### config.mk
export PLATFORM = asap7
export DESIGN_NAME = alu_multicycle
export DESIGN_NICKNAME = d
export VERILOG_FILES = /design/src/rtl/alu_multicycle.sv
export SDC_FILE = /design/constraint.sdc
export NUM_CORES = 1
export LEC_CHECK = 0
export BUFFER_PORTS_ARGS = -buffer_cell BUFx2_ASAP7_75t_R
export CORE_ASPECT_RATIO = 1.25
export CORE_MARGIN = 1
export CORE_UTILIZATION = 55
export CORNER = TC
export CTS_BUF_LIST = BUFx4_ASAP7_75t_R
export CTS_CLUSTER_DIAMETER = 5
export CTS_CLUSTER_SIZE = 12
export DETAILED_ROUTE_END_ITERATION = 6
export HOLD_SLACK_MARGIN = 3.0
export PLACE_DENSITY = 0.87
export REMOVE_ABC_BUFFERS = 1
export SYNTH_ARGS = -nofsm -noshare
export SYNTH_HDL_FRONTEND = slang
export SYNTH_SLANG_ARGS = --single-unit
### constraint.sdc
# times in ps, capacitances in fF
create_clock -name clk -period 915 [get_ports clk]
set_input_delay 45.75 -clock clk [delete_from_list [all_inputs] [get_ports clk]]
set_output_delay 45.75 -clock clk [all_outputs]
set_load 2 [all_outputs]
### src/rtl/alu_multicycle.sv
// ----------------------------------------------------------------------------
// alu_multicycle
//   Multi-cycle ALU for the CPU datapath. It decodes the opcode and operand
//   type from a 16-bit instruction. ADD, SUB and the logic ops finish in one
//   cycle. Shifts move one bit per cycle, and MUL is a shift-add that handles
//   one multiplier bit per cycle. The control unit uses a start/busy/done
//   handshake.
//
// Ports
//   clk          rising-edge system clock
//   reset        synchronous active-high reset; aborts any operation
//   start        operation request, accepted only while busy is low
//   instruction  [15:12] opcode, [11] type (0 = R, 1 = I), [10:8] Rd (unused)
//   rsdata       operand A
//   rmdata       operand B for R-type
//   N            immediate, operand B for I-type
//   busy         high while an iterative operation is executing
//   done         one-cycle pulse; aluout and the flags are valid
//   aluout       result, held until the next operation completes
//   carry        carry / no-borrow / last shifted-out bit / MUL overflow
//   zero         aluout == 0
//   neg          aluout MSB
// ----------------------------------------------------------------------------
module alu_multicycle #(
   parameter int WIDTH  = 16,
   parameter bit MUL_EN = 1'b1
) (
   input  logic             clk,
   input  logic             reset,
   input  logic             start,
   input  logic [15:0]      instruction,
   input  logic [WIDTH-1:0] rsdata,
   input  logic [WIDTH-1:0] rmdata,
   input  logic [WIDTH-1:0] N,
   output logic             busy,
   output logic             done,
   output logic [WIDTH-1:0] aluout,
   output logic             carry,
   output logic             zero,
   output logic             neg
);

   localparam int KW = $clog2(WIDTH);      // shift-amount width
   localparam int CW = $clog2(WIDTH + 1);  // iteration counter width

   typedef enum logic [1:0] {IDLE, EXEC, DONE} state_t;

   state_t             state;
   logic [3:0]         op_q;
   logic [CW-1:0]      cnt_q;
   logic [WIDTH-1:0]   sh_q;
   logic [2*WIDTH-1:0] mcand_q;
   logic [WIDTH-1:0]   mplier_q;
   logic [2*WIDTH-1:0] acc_q;

   logic [3:0]         opc_in;
   logic [WIDTH-1:0]   b_in;
   logic [KW-1:0]      k_in;
   logic               accept;
   logic               is_mul_in;
   logic               iter_in;
   logic [WIDTH:0]     single_res;

   logic [WIDTH-1:0]   sh_nxt;
   logic               sh_bit;
   logic [2*WIDTH-1:0] acc_nxt;
   logic [WIDTH-1:0]   fin_res;
   logic               fin_c;

   // Rd is decoded by the register file, not here.
   logic unused_rd;
   assign unused_rd = ^instruction[10:8];

   // Result of the operations that finish in the accept cycle. Shifts reach
   // this function only when k = 0, so they pass A through with carry = 0.
   function automatic logic [WIDTH:0] single_op(input logic [3:0]       opc,
                                                input logic [WIDTH-1:0] a,
                                                input logic [WIDTH-1:0] b);
      logic [WIDTH:0] r;
      r = '0;
      case (opc)
         4'h8: r = {1'b0, a} + {1'b0, b};
         4'h9: begin
            r[WIDTH-1:0] = a - b;
            r[WIDTH]     = (a >= b);
         end
         4'hA: r = {1'b0, a & b};
         4'hB: r = {1'b0, a | b};
         4'hC: r = {1'b0, a ^ b};
         4'hD, 4'hE: r = {1'b0, a};
         default: r = '0;
      endcase
      return r;
   endfunction

   assign opc_in     = instruction[15:12];
   assign b_in       = instruction[11] ? N : rmdata;
   assign k_in       = b_in[KW-1:0];
   assign accept     = start && !busy;
   assign is_mul_in  = MUL_EN && (opc_in == 4'hF);
   assign iter_in    = is_mul_in ||
                       (((opc_in == 4'hD) || (opc_in == 4'hE)) && (k_in != '0));
   assign single_res = single_op(opc_in, rsdata, b_in);

   // One iteration step. The final result is taken from the stepped values,
   // so it is written in the same edge that moves the FSM to DONE.
   always_comb begin
      acc_nxt = acc_q + (mplier_q[0] ? mcand_q : '0);
      if (op_q == 4'hD) begin
         sh_nxt = sh_q << 1;
         sh_bit = sh_q[WIDTH-1];
      end else begin
         sh_nxt = sh_q >> 1;
         sh_bit = sh_q[0];
      end
      if (op_q == 4'hF) begin
         fin_res = acc_nxt[WIDTH-1:0];
         fin_c   = |acc_nxt[2*WIDTH-1:WIDTH];
      end else begin
         fin_res = sh_nxt;
         fin_c   = sh_bit;
      end
   end

   always_ff @(posedge clk) begin
      if (reset) begin
         state  <= IDLE;
         cnt_q  <= '0;
         busy   <= 1'b0;
         done   <= 1'b0;
         aluout <= '0;
         carry  <= 1'b0;
         zero   <= 1'b0;
         neg    <= 1'b0;
      end else begin
         done <= 1'b0;
         case (state)
            EXEC: begin
               sh_q     <= sh_nxt;
               acc_q    <= acc_nxt;
               mcand_q  <= mcand_q << 1;
               mplier_q <= mplier_q >> 1;
               cnt_q    <= cnt_q - CW'(1);
               if (cnt_q == CW'(1)) begin
                  state  <= DONE;
                  busy   <= 1'b0;
                  done   <= 1'b1;
                  aluout <= fin_res;
                  carry  <= fin_c;
                  zero   <= (fin_res == '0);
                  neg    <= fin_res[WIDTH-1];
               end
            end
            default: begin
               // IDLE and DONE both accept a new request (busy is low).
               state <= IDLE;
               if (accept) begin
                  op_q     <= opc_in;
                  sh_q     <= rsdata;
                  mcand_q  <= {{WIDTH{1'b0}}, rsdata};
                  mplier_q <= b_in;
                  acc_q    <= '0;
                  cnt_q    <= is_mul_in ? CW'(WIDTH) : CW'(k_in);
                  if (iter_in) begin
                     state <= EXEC;
                     busy  <= 1'b1;
                  end else begin
                     state  <= DONE;
                     done   <= 1'b1;
                     aluout <= single_res[WIDTH-1:0];
                     carry  <= single_res[WIDTH];
                     zero   <= (single_res[WIDTH-1:0] == '0);
                     neg    <= single_res[WIDTH-1];
                  end
               end
            end
         endcase
      end
   end

endmodule

Word level (Yosys, flattened, before mapping)
Cells that the tools add are included.
Storage, ports and cells
  register bits after elaboration: 128
  input bits: 67
  output and inout port bits: 21
  word-level logic and storage cells: 101
Operators by class
  add/sub/neg operators: 4
  $lt $le $gt $ge: 1
  equality and inequality tests: 14
  mux-type cells: 46
  bitwise logic cells: 5
  reductions and logical operators: 16
Operators by type and width (count)
  16-bit two-way mux: 10
  32-bit two-way mux: 5
  17-bit one-hot mux with 6 select lines: 1
  4-bit equality test (second input constant): 10
  32-bit adder: 1
  16-bit zero test: 2
  1-bit two-way mux: 22
  16-bit by 16-bit adder with 17-bit output: 1
  16-bit bitwise AND: 1
  16-bit greater-or-equal comparator: 1
  16-bit OR: 1
  16-bit OR reduction: 1
  16-bit subtractor: 1
  16-bit bitwise XOR: 1
  15-bit two-way mux: 1
  5-bit two-way mux: 3
  3-bit AND reduction: 3
  2-bit two-way mux: 4
  5-bit by 1-bit equality test with 1-bit output (second input constant): 1
  5-bit by 1-bit subtractor with 5-bit output (second input constant): 1
  2-bit nonzero test: 2
  4-bit nonzero test: 1
  2-bit by 1-bit equality test with 1-bit output (second input constant): 1
  1-bit logical AND: 2
  other kinds (7): 9

Longest topological paths before layout
Gate-level depths: netlist of run 1.
  depth after elaboration: 7
  mapped depth: 18
  mapped depth without buffers: 14

Worst setup path after synthesis of run 1
No wires, ideal clock.
  path type: register -> register
  start point: register mplier_q[0]
  end point: register carry
  library setup time: 7.8 ps
  arrival time: 651.5 ps
  required time: 907.2 ps
  slack: 255.7 ps
  cell stages (with the launch flop): 19
  buffers on the path: 5
  clock period less this slack: 659.3 ps
  path through: DFFHQNx1 > BUFx6f > BUFx3 > BUFx2 > BUFx2 > BUFx2 > OR2x2 > FAx1 > OA211x2 > OA31x2 > AO211x2 > AOI211x1 > OR3x1 > OA211x2 > XOR2x2 > AND5x1 > AND5x1 > AO31x2 > AOI21x1
On the way
  longest elaborated chain between the ends: 6
RTL lines
  from (decl): line 53  | logic [WIDTH-1:0] mplier_q;
  from (signal assigned): line 142  | mplier_q <= mplier_q >> 1;
  from (signal assigned): line 161  | mplier_q <= b_in;
  32-bit two-way mux: line 108  | acc_nxt = acc_q + (mplier_q[0] ? mcand_q : '0);
  32-bit adder: line 108
  16-bit OR reduction: line 118  | fin_c = |acc_nxt[2*WIDTH-1:WIDTH];
  1-bit two-way mux: line 116  | if (op_q == 4'hF) begin
  1-bit two-way mux: line 144  | if (cnt_q == CW'(1)) begin
  1-bit two-way mux: line 137  | case (state)
  to (signal assigned): line 149  | carry <= fin_c;
  to (signal assigned): line 171  | carry <= single_res[WIDTH];
  to (decl): line 38  | output logic carry,
Every way passes these cells. The select of a mux whose other input is x is not followed.
A chain may end at the register's enable or synchronous reset.

Worst setup path in the final report of run 1
Same ends and word-level chain as after synthesis.

==> impl_summary.log, run 1 <==
[metrics] outcome: finished clean
[metrics] number of clock buffers inserted by TritonCTS: 17
[metrics] placer's final routability congestion estimate: 0.601
[metrics] maximum cell stage delay along the critical path: 122 ps
[metrics] total overflow reported by the global router: 0
[metrics] leakage component of the power: 159 nW
[metrics] transition time at the pin with the least slew margin: about 240 ps
[metrics] dominant synthesized flop cell: DFFHQNx1_ASAP7_75t_R
[metrics] buffer cell driving the clock tree root: BUFx4_ASAP7_75t_R
[metrics] clock transition at the register clock pins on the worst setup and hold paths after CTS: 27 ps
[metrics] total of buffers placed on input and output ports: 76
[metrics] num rows: 73
[metrics] gate count after technology mapping: 1,469
[metrics] Mapped Area: 175 um2
[metrics] sum of negative setup slack: 0 ps
[metrics] synthesized area divided by synthesized cell count: 0.119 um2
[metrics] layout overhead on the synthesized area: 3.45%
[metrics] via count of the routed design: 13,400
[metrics] maximum frequency from static timing analysis: roughly 1.5 GHz
[metrics] fraction of layout instances using a drive strength above 1: 41.1%
[metrics] synthesis warning total: 1
[metrics] core box area: 314 um2
[metrics] count of final hold-check violations: 0
[metrics] maximum vdd drop: 1050 uV
[metrics] clock latency reported for the late side of the worst-skew pair: 79 ps
[metrics] Nets: 1,523
[metrics] crit start category: flip-flop
[metrics] endpoint required time on the critical path: between 900 and 1000 ps
[metrics] Synth async-reset ratio: 0%
[metrics] number of buffers and inverters on the critical path: 0
[metrics] Max-cap violations: 0
[metrics] number of flip-flops and latches in the synthesized netlist: 127
[metrics] DRT Pass-1 Iters: 4
[metrics] vias in the first global route: 12,200
[metrics] count of antenna-violating nets left after detailed routing: 0
[metrics] combined global-route utilization of all metal layers: 11.4%
[metrics] slowest stage cell, crit path: DFFHQNx3_ASAP7_75t_R
[metrics] unrepaired setup endpoints after global routing: no
[metrics] routed vias/inst: between 8 and 9
[metrics] DRC violation count after routing: 0
[metrics] CTS tree: built
[metrics] Sinks on Clock Net: 127
[metrics] top cell family by delay on the critical path: compound AO/OA/AOI/OAI gates
[metrics] Routed WL per cell: 2.33 um
[metrics] Starting Density: 55.8%
[metrics] maximum number of pins on one net before global-route repair: 77
[metrics] Critical Path Sink Type: flip-flop
[metrics] total of cells resized after clock tree synthesis: 0
[metrics] Slew Viols, Final: 0
[metrics] Top Ports: approximately 90
[metrics] final cycle utilization of the critical path: between 70 and 80%
[metrics] Worst Path Class, Setup: reg2reg
[metrics] worst hold path class: in2reg
[metrics] die footprint: between 300 and 400 um2
[metrics] post-detail-place hpwl: around 2800 um
[metrics] final worst path period need: 661 ps
[metrics] worst clock skew: a little under 7 ps
[metrics] detailed-route wire length: 3760 um
[metrics] wire length of the first global-routing pass: 5940 um
[metrics] arrival time at the worst endpoint: 731 ps
[metrics] unique cell type count in the Yosys netlist: 46
[metrics] chip height: roughly 22 um
[metrics] deepest clock path buffer count: 2
[metrics] Pwr Total: roughly 550 uW
[metrics] register area share after synthesis: 21.1%
[metrics] total setup violations reported at the end of the flow: 0
[metrics] Crit Path Max Fanout: 37
[metrics] antenna fix cells: 0
[metrics] number of setup buffers added after CTS: 0
[metrics] CTS H-tree lvls: 4
[metrics] power density over cell area: 3040 nW/um2
[metrics] series of cell instances along the critical path: OR3x2 > FAx1 > OA211x2 > OA31x2 > AO211x2 > AOI211x1 > OR3x1 > OA211x2 > XOR2x2 > AND5x1 > AND5x1 > AO31x2 > AOI21x1
[metrics] floorplan die width: 18.0 um
[metrics] number of violations reported at the end of detailed-routing iteration 0: 382
[metrics] tightest slew margin relative to the limit: 23.8%
## Yosys cell counts, types with 8 or more instances
cell | n | area [um2]
OAI22x1_ASAP7_75t_R | 47 | 6.85
OR2x2_ASAP7_75t_R | 62 | 5.42
AOI21x1_ASAP7_75t_R | 68 | 7.93
NAND2x1_ASAP7_75t_R | 83 | 7.26
AO32x1_ASAP7_75t_R | 21 | 2.45
AO21x1_ASAP7_75t_R | 132 | 11.5
OA21x2_ASAP7_75t_R | 81 | 8.27
OA211x2_ASAP7_75t_R | 64 | 7.46
AND4x1_ASAP7_75t_R | 16 | 1.63
XNOR2x2_ASAP7_75t_R | 84 | 13.5
AND3x1_ASAP7_75t_R | 59 | 5.16
OR3x1_ASAP7_75t_R | 31 | 2.71
OAI21x1_ASAP7_75t_R | 19 | 2.22
OR4x1_ASAP7_75t_R | 20 | 2.04
AO221x1_ASAP7_75t_R | 16 | 2.33
AND2x2_ASAP7_75t_R | 88 | 7.70
INVx1_ASAP7_75t_R | 111 | 4.86
XOR2x2_ASAP7_75t_R | 27 | 4.33
NOR2x1_ASAP7_75t_R | 61 | 5.34
MAJx2_ASAP7_75t_R | 49 | 6.43
BUFx2_ASAP7_75t_R | 112 | 8.16
DFFHQNx1_ASAP7_75t_R | 127 | 37.0
AOI221x1_ASAP7_75t_R | 8 | 1.63
## sequential cells by signal, summed over array words and instances, names as in the netlist
register  flops
acc_q        32
aluout       16
busy          1
carry         1
cnt_q         5
done          1
mcand_q      32
mplier_q     16
op_q          4
sh_q         16
state         2
zero          1
## tightest hold or removal path, delay by kind of cell
family                 cells  cell delay (ps)
AO/OA/AOI/OAI              1               12
buffers and inverters      2               45
## worst paths after layout
check / slack [ps] / startpoint / cells past startpoint / to
worst min register to register: 53 / mcand_q[31] / 1 / mcand_q[31]
worst max register to register: 254 / mplier_q[0] / 13 / carry
worst min-delay path: 12 / rsdata[0] / 3 / mcand_q[0]
worst max-delay path: 254 / mplier_q[0] / 13 / carry
## final cells by class
| class | count | area (um2) |
|---|---|---|
| clock inverters | 15 | 2.81 |
| clock buffers | 17 | 1.74 |
| multi-input cells | 1107 | 124 |
| well taps | 146 | 4.26 |
| inverters | 114 | 5.03 |
| repair buffers | 86 | 6.42 |
| flip-flops and latches | 127 | 37.1 |
| fillers | 1546 | 133 |
## power breakdown
group,switching [mW],internal [mW]
Clock,0.0783,0.0435
Combinational,0.109,0.105
Sequential,0.0252,0.189
## kinds of logic after synthesis
kind of cell / synth area share (%)
flops: 21.1
compound gates: 33.2
simple gates: 23.1
buf+inv: 8.13
xor+xnor: 10.4
fa+ha+maj: 4.02
## per-stage QoR
step | utilization [%] | area [um2] | hold WS, ps | setup slack, ps | std cells
3_3_place_gp | 56.2 | 176 | 53.7 | 275 | 1576
5_1_grt | 57.7 | 181 | 8.61 | 243 | 1612
6_report | 57.7 | 181 | 12.0 | 254 | 1612
4_1_cts | 57.7 | 181 | 3.76 | 261 | 1611
2_1_floorplan | - | 166 | 40.5 | 94.1 | 1348
3_5_place_dp | 56.2 | 176 | 54.1 | 268 | 1576
## cell usage in the layout, fill, tap and decap left out, types with 19 or more instances in the layout
cell / count
NOR2x1_ASAP7_75t_R: 61
AO32x1_ASAP7_75t_R: 21
OR3x1_ASAP7_75t_R: 31
AND2x2_ASAP7_75t_R: 88
AO21x1_ASAP7_75t_R: 132
BUFx2_ASAP7_75t_R: 80
XNOR2x2_ASAP7_75t_R: 84
OR2x2_ASAP7_75t_R: 62
AOI21x1_ASAP7_75t_R: 68
NAND2x1_ASAP7_75t_R: 83
MAJx2_ASAP7_75t_R: 49
XOR2x2_ASAP7_75t_R: 27
OR4x1_ASAP7_75t_R: 20
OA21x2_ASAP7_75t_R: 81
OA211x2_ASAP7_75t_R: 64
INVx1_ASAP7_75t_R: 111
AND3x1_ASAP7_75t_R: 59
OAI21x1_ASAP7_75t_R: 19
OAI22x1_ASAP7_75t_R: 47
DFFHQNx1_ASAP7_75t_R: 126
## metal layers
metal / wire [um] / track usage (%)
M7: 0 / 0
M2: 1230 / 24.0
M5: 85 / 2.29
M4: 373 / 2.20
M3: 2070 / 25.9
M6: 0 / 0
## timing repair
item / 4_1_cts / 5_1_grt
hold buffers: 3 / 1
endpoints found under the hold margin: 9 / 1
setup endpoints to repair: 0 / 0
Power figures use the tool's default switching activity.
==> run 2, diff against run 1 <==
--- a/config.mk
+++ b/config.mk
@@ -5,6 +5,7 @@
 export SDC_FILE = /design/constraint.sdc
 export NUM_CORES = 1
 export LEC_CHECK = 0
+export ABC_AREA = 1
 export BUFFER_PORTS_ARGS = -buffer_cell BUFx2_ASAP7_75t_R
 export CORE_ASPECT_RATIO = 1.25
 export CORE_MARGIN = 1
@@ -15,7 +16,7 @@
 export CTS_CLUSTER_SIZE = 12
 export DETAILED_ROUTE_END_ITERATION = 6
 export HOLD_SLACK_MARGIN = 3.0
-export PLACE_DENSITY = 0.87
+export PLACE_DENSITY = 0.9
 export REMOVE_ABC_BUFFERS = 1
 export SYNTH_ARGS = -nofsm -noshare
 export SYNTH_HDL_FRONTEND = slang
==> constraint.sdc (replaced) <==
# times in ps, capacitances in fF
create_clock -name clk -period 560 [get_ports clk]
set_input_delay 28 -clock clk [delete_from_list [all_inputs] [get_ports clk]]
set_output_delay 28 -clock clk [all_outputs]
set_load 2 [all_outputs]
==> run 2 against run 1 <==
Count of clock-buffer cells in the layout stayed put. Die area is 9.7% higher. Via count is 10% higher. Cell count is 24% higher. Utilization is 1.3 points higher. Critical path depth is 3 higher. Sequential power is 60% higher. Global-route usage is 0.36 points higher. Setup slack worse by 200 ps. Register-to-register slack worse by 200 ps. Worst hold slack worse by 5.1 ps. Clock power is 55% higher.
==> impl_summary.log, run 2 <==
[metrics] combined global-route utilization of all metal layers: 11.7% (was 11.4%)
[metrics] crit start category: flip-flop (unchanged)
[metrics] transition time at the pin with the least slew margin: 197 ps (was 244 ps)
[metrics] via count of the routed design: 14,700 (was 13,400)
[metrics] register area share after synthesis: 19.1% (was 21.1%)
[metrics] final cycle utilization of the critical path: 89.5% (was 72.2%)
[metrics] CTS tree: built (unchanged)
[metrics] endpoint required time on the critical path: 624 ps (was 985 ps)
[metrics] Starting Density: 55.8% (about the same)
[metrics] number of violations reported at the end of detailed-routing iteration 0: 280 (was 382)
[metrics] DRT Pass-1 Iters: 6 (was 4)
[metrics] total overflow reported by the global router: 0 (unchanged)
[metrics] outcome: finished clean (unchanged)
[metrics] final worst path period need: 501 ps (was 661 ps)
[metrics] core box area: 348 um2 (was 314 um2)
[metrics] routed vias/inst: 7.35 (was 8.30)
[metrics] leakage component of the power: 169 nW (was 159 nW)
[metrics] maximum number of pins on one net before global-route repair: 73 (was 77)
[metrics] synthesized-area fraction occupied by and/or/nand/nor cells: 29.2% (was 23.1%)
[metrics] Synth async-reset ratio: 0% (unchanged)
[metrics] detailed-route wire length: 4080 um (was 3760 um)
[metrics] number of flip-flops and latches in the synthesized netlist: 127 (unchanged)
[metrics] die footprint: 433 um2 (was 394 um2)
[metrics] wire length of the first global-routing pass: 6620 um (was 5940 um)
[metrics] worst clock skew: 6.22 ps (was 6.83 ps)
[metrics] clock transition at the register clock pins on the worst setup and hold paths after CTS: 26 ps (was 27 ps)
[metrics] largest cells by area after synthesis: DFFHQNx1_ASAP7_75t_R 19%, NAND2x1_ASAP7_75t_R 11%, NOR2x1_ASAP7_75t_R 9.5%, AOI21x1_ASAP7_75t_R 8.7%, OAI21x1_ASAP7_75t_R 8.1% (was DFFHQNx1_ASAP7_75t_R 21%, XNOR2x2_ASAP7_75t_R 7.7%, AO21x1_ASAP7_75t_R 6.6%, OA21x2_ASAP7_75t_R 4.7%, BUFx2_ASAP7_75t_R 4.7%)
[metrics] chip height: 23.0 um (was 22.0 um)
[metrics] antenna fix cells: 0 (unchanged)
[metrics] maximum cell stage delay along the critical path: 99 ps (was 122 ps)
[metrics] gate count after technology mapping: 1,765 (was 1,469)
[metrics] layout overhead on the synthesized area: 5.72% (was 3.45%)
[metrics] maximum frequency from static timing analysis: 2.00 GHz (was 1.51 GHz)
[metrics] Nets: 1,908 (was 1,523)
[metrics] most common library cell in the layout ignoring fill and taps: INVx1_ASAP7_75t_R (was AO21x1_ASAP7_75t_R)
[metrics] CTS H-tree lvls: 4 (unchanged)
[metrics] worst hold path class: in2reg (unchanged)
[metrics] total of buffers placed on input and output ports: 76 (unchanged)
[metrics] top library cells by usage in the layout, fill and taps aside: 290 x INVx1_ASAP7_75t_R, 243 x NAND2x1_ASAP7_75t_R, 211 x NOR2x1_ASAP7_75t_R, 145 x AOI21x1_ASAP7_75t_R, 134 x OAI21x1_ASAP7_75t_R (was 132 x AO21x1_ASAP7_75t_R, 126 x DFFHQNx1_ASAP7_75t_R, 111 x INVx1_ASAP7_75t_R, 88 x AND2x2_ASAP7_75t_R, 84 x XNOR2x2_ASAP7_75t_R)
[metrics] Compound-Gate Fraction of Synth Area: 33.7% (was 33.2%)
[metrics] floorplan die width: 18.8 um (was 18.0 um)
[metrics] post-route cell area: 205 um2 (was 181 um2)
[metrics] dominant synthesized flop cell: DFFHQNx1_ASAP7_75t_R (unchanged)
[metrics] post-synthesis adder-cell area fraction: 0.721% (was 4.02%)
[metrics] utilization after layout: 59.0% (was 57.7%)
[metrics] maximum vdd drop: 2160 uV (was 1050 uV)
[metrics] buffer cell driving the clock tree root: BUFx4_ASAP7_75t_R (unchanged)
[metrics] number of setup buffers added after CTS: 0 (unchanged)
[metrics] number of clock buffers inserted by TritonCTS: 17 (unchanged)
[metrics] Routed WL per cell: 2.03 um (was 2.33 um)
[metrics] Max-cap violations: 0 (unchanged)
[metrics] tightest slew margin relative to the limit: 38.4% (was 23.8%)
[metrics] Crit Path Max Fanout: 13 (was 37)
[metrics] slowest stage cell, crit path: DFFHQNx2_ASAP7_75t_R (was DFFHQNx3_ASAP7_75t_R)
[metrics] arrival time at the worst endpoint: 565 ps (was 731 ps)
[metrics] largest registers in the final layout: acc_q (32), mcand_q (32) (unchanged)
[metrics] area share of the largest cell type after synthesis: 19.1% (was 21.1%)
[metrics] area post-placement: 200 um2 (was 176 um2)
[metrics] synthesis warning total: 1 (unchanged)
[metrics] cell type with the highest aggregate area in the netlist: DFFHQNx1_ASAP7_75t_R (unchanged)
[metrics] Sinks on Clock Net: 127 (unchanged)
[metrics] count of antenna-violating nets left after detailed routing: 0 (unchanged)
[metrics] vias in the first global route: 14,300 (was 12,200)
[metrics] DRC violation count after routing: 0 (unchanged)
[metrics] Slew Viols, Final: 0 (unchanged)
[metrics] Mapped Area: 194 um2 (was 175 um2)
[metrics] Top Ports: 88 (unchanged)
[metrics] Pwr Total: 969 uW (was 551 uW)
[metrics] num rows: 77 (was 73)
[metrics] fraction of layout instances using a drive strength above 1: 22.7% (was 41.1%)
[metrics] synthesized area divided by synthesized cell count: 0.110 um2 (was 0.119 um2)
[metrics] placer's final routability congestion estimate: 0.616 (was 0.601)
[metrics] power density over cell area: 4720 nW/um2 (was 3040 nW/um2)
[metrics] count of final hold-check violations: 0 (unchanged)
[metrics] series of cell instances along the critical path: NOR3x1 > INVx1 > FAx1 > INVx1 > NOR3x1 > AOI21x1 > NOR3x1 > OAI21x1 > NAND2x1 > XOR2x2 > NOR2x1 > NAND2x1 > NOR2x1 > AOI21x1 > OAI21x1 > AOI21x1 (was OR3x2 > FAx1 > OA211x2 > OA31x2 > AO211x2 > AOI211x1 > OR3x1 > OA211x2 > XOR2x2 > AND5x1 > AND5x1 > AO31x2 > AOI21x1)
[metrics] total setup violations reported at the end of the flow: 0 (unchanged)
[metrics] Synth top cells by count: 292 x INVx1_ASAP7_75t_R, 243 x NAND2x1_ASAP7_75t_R, 211 x NOR2x1_ASAP7_75t_R, 145 x AOI21x1_ASAP7_75t_R, 134 x OAI21x1_ASAP7_75t_R (was 132 x AO21x1_ASAP7_75t_R, 127 x DFFHQNx1_ASAP7_75t_R, 112 x BUFx2_ASAP7_75t_R, 111 x INVx1_ASAP7_75t_R, 88 x AND2x2_ASAP7_75t_R)
[metrics] Critical Path Sink Type: flip-flop (unchanged)
[metrics] Worst Path Class, Setup: reg2reg (unchanged)
[metrics] deepest clock path buffer count: 2 (unchanged)
[metrics] unique cell type count in the Yosys netlist: 35 (was 46)
[metrics] largest family of logic cells by synthesized area: compound AO/OA/AOI/OAI gates (unchanged)
[metrics] most numerous cell in the Yosys netlist: INVx1_ASAP7_75t_R (was AO21x1_ASAP7_75t_R)
[metrics] unrepaired setup endpoints after global routing: no (unchanged)
[metrics] post-detail-place hpwl: 3360 um (was 2820 um)
[metrics] post-synthesis share of cell area spent on xor and xnor gates: 7.60% (was 10.4%)
[metrics] clock latency reported for the late side of the worst-skew pair: 79 ps (about the same)
[metrics] sum of negative setup slack: 0 ps (unchanged)
[run 2: cell count changes after synthesis, sizes merged, moves of 52 or more]
cell | previous run | this run
AND2 | 89 | 36
AOI21 | 68 | 145
BUF | 121 | 62
INV | 114 | 299
NAND2 | 83 | 262
NOR2 | 61 | 236
OA211 | 64 | 12
OAI21 | 19 | 134
XNOR2 | 86 | 0
XOR2 | 27 | 92
[run 2: critical path, delay by kind of cell, from the launching register on]
family / cells / cell delay (ps)
DFF: 1 / 99
buffers and inverters: 2 / 65
adders and majority gates: 1 / 42
and+or+nand+nor: 7 / 148
AOI/OAI and AO/OA: 5 / 94
xor gates and xnor gates: 1 / 37
[run 2: worst paths after layout]
check / cells after the start / to / startpoint / slack [ps]
setup / recovery: 16 / carry / mplier_q[0] / 59
hold / removal: 5 / mplier_q[8] / rmdata[8] / 7
setup reg to reg: 16 / carry / mplier_q[0] / 59
hold reg to reg: 1 / mcand_q[31] / mcand_q[31] / 53
[run 2: repair_timing]
item / CTS / global route
hold buffers: 20 / 2
resized for setup: 0 / 0
endpoints found under the hold margin: 27 / 2
endpoints found under the setup margin: 0 / 0
[run 2: power by group]
group / total (mW) / internal, mW / switching (mW)
Sequential: 0.343 / 0.315 / 0.0282
Combinational: 0.437 / 0.174 / 0.262
Clock: 0.189 / 0.0687 / 0.120
Total: 0.969 / 0.558 / 0.411
[run 2: cell type report]
class                   count  area, um2
flip-flops and latches    127       37.0
repair buffers            116       8.95
inverters                 299       13.2
well taps                 154       4.49
clock inverters            15       1.60
fillers                  1632        143
clock buffers              17       1.74
multi-input cells        1277        138
[run 2: logic make-up (layout without fill, tap and decap cells)]
logic type,Yosys count,count (layout)
simple gates,594,594
compound gates,582,582
buf+inv,361,447
flops,127,127
xor+xnor,92,92
fa+ha+maj,9,9
[run 2: layer usage]
layer  wire, um  global-route usage (%)  vias to the layer above
M7            0                       0                        -
M6            0                       0                        0
M5          126                    2.85                        0
M4          368                    2.47                      100
M3         2370                    28.4                      809
M2         1220                    22.2                     7963
M1            -                       -                     5857
[run 2: metrics by stage]
step                worst slack [ps]  hold WS [ps]  cells
floorplan                       -283          22.7   1703
global placement                73.7          52.1   1951
detailed placement              63.3          52.8   1951
CTS                             64.4          3.51   2003
global route                    40.9          3.92   2005
finish                          58.8          6.90   2005
==> run 3, diff against run 2 <==
--- a/config.mk
+++ b/config.mk
@@ -15,8 +15,9 @@
 export CTS_CLUSTER_DIAMETER = 5
 export CTS_CLUSTER_SIZE = 12
 export DETAILED_ROUTE_END_ITERATION = 6
+export GPL_TIMING_DRIVEN = 0
 export HOLD_SLACK_MARGIN = 3.0
-export PLACE_DENSITY = 0.9
+export PLACE_DENSITY = 0.78
 export REMOVE_ABC_BUFFERS = 1
 export SYNTH_ARGS = -nofsm -noshare
 export SYNTH_HDL_FRONTEND = slang
==> run 3 against run 2 <==
Clock power fell by 5%. Sequential power about the same. Flip-flop and latch count is the same. Combinational power is essentially flat. Clock skew is 0.051 ps higher. Non-clock buffer count is 8 lower. Largest cell class unchanged. Highest routed layer unchanged.
==> impl_summary.log, run 3 (synthesized netlist as in run 2, its figures left out) <==
[metrics] num rows: 77 (unchanged)
[metrics] Sinks on Clock Net: 127 (unchanged)
[metrics] setup slack at placement: -69.8 ps (was 63.3 ps)
[metrics] placer's final routability congestion estimate: 0.615 (was 0.616)
[metrics] slowest stage cell, crit path: DFFHQNx1_ASAP7_75t_R (was DFFHQNx2_ASAP7_75t_R)
[metrics] Slew Viols, Final: 0 (unchanged)
[metrics] Top Ports: 88 (unchanged)
[metrics] r2r setup slk: 28 ps (was 59 ps)
[metrics] worst clock skew: 6.27 ps (was 6.22 ps)
[metrics] final cycle utilization of the critical path: 95.1% (was 89.5%)
[metrics] outcome: finished clean (unchanged)
[metrics] series of cell instances along the critical path: INVx1 > NOR2x1 > BUFx10 > INVx3 > BUFx16f > AND3x1 > INVx1 > NOR2x1 > AO21x2 > INVx3 > AO21x1 > AO21x1 > AOI21x1 (was NOR3x1 > INVx1 > FAx1 > INVx1 > NOR3x1 > AOI21x1 > NOR3x1 > OAI21x1 > NAND2x1 > XOR2x2 > NOR2x1 > NAND2x1 > NOR2x1 > AOI21x1 > OAI21x1 > AOI21x1)
[metrics] DRT Pass-1 Iters: 4 (was 6)
[metrics] die footprint: 433 um2 (unchanged)
[metrics] count of antenna-violating nets left after detailed routing: 0 (unchanged)
[metrics] fraction of layout instances using a drive strength above 1: 22.5% (was 22.7%)
[metrics] largest registers in the final layout: acc_q (32), mcand_q (32) (unchanged)
[metrics] unrepaired setup endpoints after global routing: no (unchanged)
[metrics] core box area: 348 um2 (unchanged)
[metrics] number of clock buffers inserted by TritonCTS: 17 (unchanged)
[metrics] sum of negative setup slack: 0 ps (unchanged)
[metrics] top library cells by usage in the layout, fill and taps aside: 289 x INVx1_ASAP7_75t_R, 243 x NAND2x1_ASAP7_75t_R, 211 x NOR2x1_ASAP7_75t_R, 145 x AOI21x1_ASAP7_75t_R, 134 x OAI21x1_ASAP7_75t_R (was 290 x INVx1_ASAP7_75t_R, 243 x NAND2x1_ASAP7_75t_R, 211 x NOR2x1_ASAP7_75t_R, 145 x AOI21x1_ASAP7_75t_R, 134 x OAI21x1_ASAP7_75t_R)
[metrics] total of buffers placed on input and output ports: 76 (unchanged)
[metrics] Multi-input gate area: 138 um2 (about the same)
[metrics] maximum vdd drop: 1600 uV (was 2160 uV)
[metrics] wire length of the first global-routing pass: 6550 um (was 6620 um)
[metrics] worst hold path class: in2reg (unchanged)
[metrics] Hold Path Origin: rsdata[3] (was rmdata[8])
[metrics] final worst path period need: 532 ps (was 501 ps)
[metrics] placed cells: 1,942 (was 1,951)
[metrics] non-filler cells, final: 1,996 (was 2,005)
[metrics] Pwr Total: 963 uW (was 969 uW)
[metrics] routed vias/inst: 7.16 (was 7.35)
[metrics] worst r2r src: state[1] (was mplier_q[0])
[metrics] maximum cell stage delay along the critical path: 56 ps (was 99 ps)
[metrics] Crit Path Max Fanout: 29 (was 13)
[metrics] tightest slew margin relative to the limit: 22.5% (was 38.4%)
[metrics] arrival time at the worst endpoint: 596 ps (was 565 ps)
[metrics] vias in the first global route: 13,800 (was 14,300)
[metrics] CTS tree: built (unchanged)
[metrics] count of final hold-check violations: 0 (unchanged)
[metrics] count of filler cells inserted in the layout: 1,891 (was 1,632)
[metrics] top cell family by delay on the critical path: buffers and inverters (was simple AND/OR/NAND/NOR gates)
[metrics] via count of the routed design: 14,300 (was 14,700)
[metrics] CTS H-tree lvls: 4 (unchanged)
[metrics] slack of the critical path: 27.6 ps (was 58.8 ps)
[metrics] total overflow reported by the global router: 0 (unchanged)
[metrics] Worst Path Class, Setup: reg2reg (unchanged)
[metrics] floorplan die width: 18.8 um (unchanged)
[metrics] detailed-route wire length: 4090 um (was 4080 um)
[metrics] Nets: 1,900 (was 1,908)
[metrics] crit start category: flip-flop (unchanged)
[metrics] buffer cell driving the clock tree root: BUFx4_ASAP7_75t_R (unchanged)
[metrics] combined global-route utilization of all metal layers: 11.7% (about the same)
[metrics] clock latency reported for the late side of the worst-skew pair: 80 ps (was 79 ps)
[metrics] number of buffers and inverters on the critical path: 6 (was 2)
[metrics] antenna fix cells: 0 (unchanged)
[metrics] total area of sequential cells: 37.0 um2 (unchanged)
[metrics] maximum number of pins on one net before global-route repair: 51 (was 73)
[metrics] Max-cap violations: 0 (unchanged)
[metrics] DRC violation count after routing: 0 (unchanged)
[metrics] Critical Path Sink Type: flip-flop (unchanged)
[metrics] chip height: 23.0 um (unchanged)
[metrics] number of violations reported at the end of detailed-routing iteration 0: 230 (was 280)
[metrics] number of setup buffers added after CTS: 0 (unchanged)
[metrics] Routed WL per cell: 2.05 um (was 2.03 um)
[metrics] Starting Density: 55.8% (unchanged)
[metrics] post-detail-place hpwl: 3390 um (was 3360 um)
[metrics] maximum frequency from static timing analysis: 1.88 GHz (was 2.00 GHz)
[metrics] leakage component of the power: 171 nW (was 169 nW)
[metrics] transition time at the pin with the least slew margin: 248 ps (was 197 ps)
[metrics] power density over cell area: 4680 nW/um2 (was 4720 nW/um2)
[metrics] total setup violations reported at the end of the flow: 0 (unchanged)
[metrics] launch point of the worst path: state[1] (was mplier_q[0])
[metrics] endpoint required time on the critical path: 623 ps (was 624 ps)
[metrics] deepest clock path buffer count: 2 (unchanged)
[metrics] clock transition at the register clock pins on the worst setup and hold paths after CTS: 25 ps (was 26 ps)
[metrics] most common library cell in the layout ignoring fill and taps: INVx1_ASAP7_75t_R (unchanged)
[metrics] layout overhead on the synthesized area: 5.97% (was 5.72%)
[metrics] utilization after layout: 59.1% (was 59.0%)
-- run 3: cell types whose count changed in the layout (fill, tap and decap cells not counted), sizes merged --
cell	before	now
INV	313	312
BUF	133	125
-- run 3: worst paths after layout --
path	depth (start not counted)	end
setup / recovery	13	aluout[10]
hold / removal	3	sh_q[3]
setup reg to reg	13	aluout[10]
hold reg to reg	1	mcand_q[31]
-- run 3: power breakdown --
group	internal (mW)	total [mW]	switching, mW
logic	0.178	0.440	0.261
clock network	0.0650	0.180	0.115
registers	0.315	0.343	0.0286
-- run 3: tightest hold or removal path, stage by stage --
cell                delay [ps]
BUFx2_ASAP7_75t_R           21
AO21x1_ASAP7_75t_R          27
OA21x2_ASAP7_75t_R          25
-- run 3: cell type report --
class	count	share of cell area [%]
clock buffers	17	0.843
inverters	299	6.46
well taps	154	2.18
repair buffers	108	4.66
flip-flops and latches	127	18.0
multi-input cells	1277	67.2
clock inverters	14	0.659
-- run 3: layer usage --
| layer | vias to the layer above | wire length, um | GRT usage (%) |
|---|---|---|---|
| M1 | 5840 | - | - |
| M2 | 7755 | 1320 | 23.0 |
| M3 | 609 | 2380 | 28.6 |
| M4 | 79 | 307 | 2.13 |
| M5 | 0 | 74 | 2.17 |
| M6 | 0 | 0 | 0 |
| M7 | - | 0 | 0 |
-- run 3: metrics by stage --
stage	hold slack, ps	cell area [um2]
floorplan	22.7	188
global placement	52.2	198
detailed placement	52.8	201
CTS	3.60	206
global route	3.24	206
finish	7.92	206
-- run 3: what timing repair did --
item / in CTS / in global routing
resized for setup: 3 / 2
hold endpoints to repair: 28 / 2
endpoints found under the setup margin: 15 / 17
hold buffers: 21 / 2
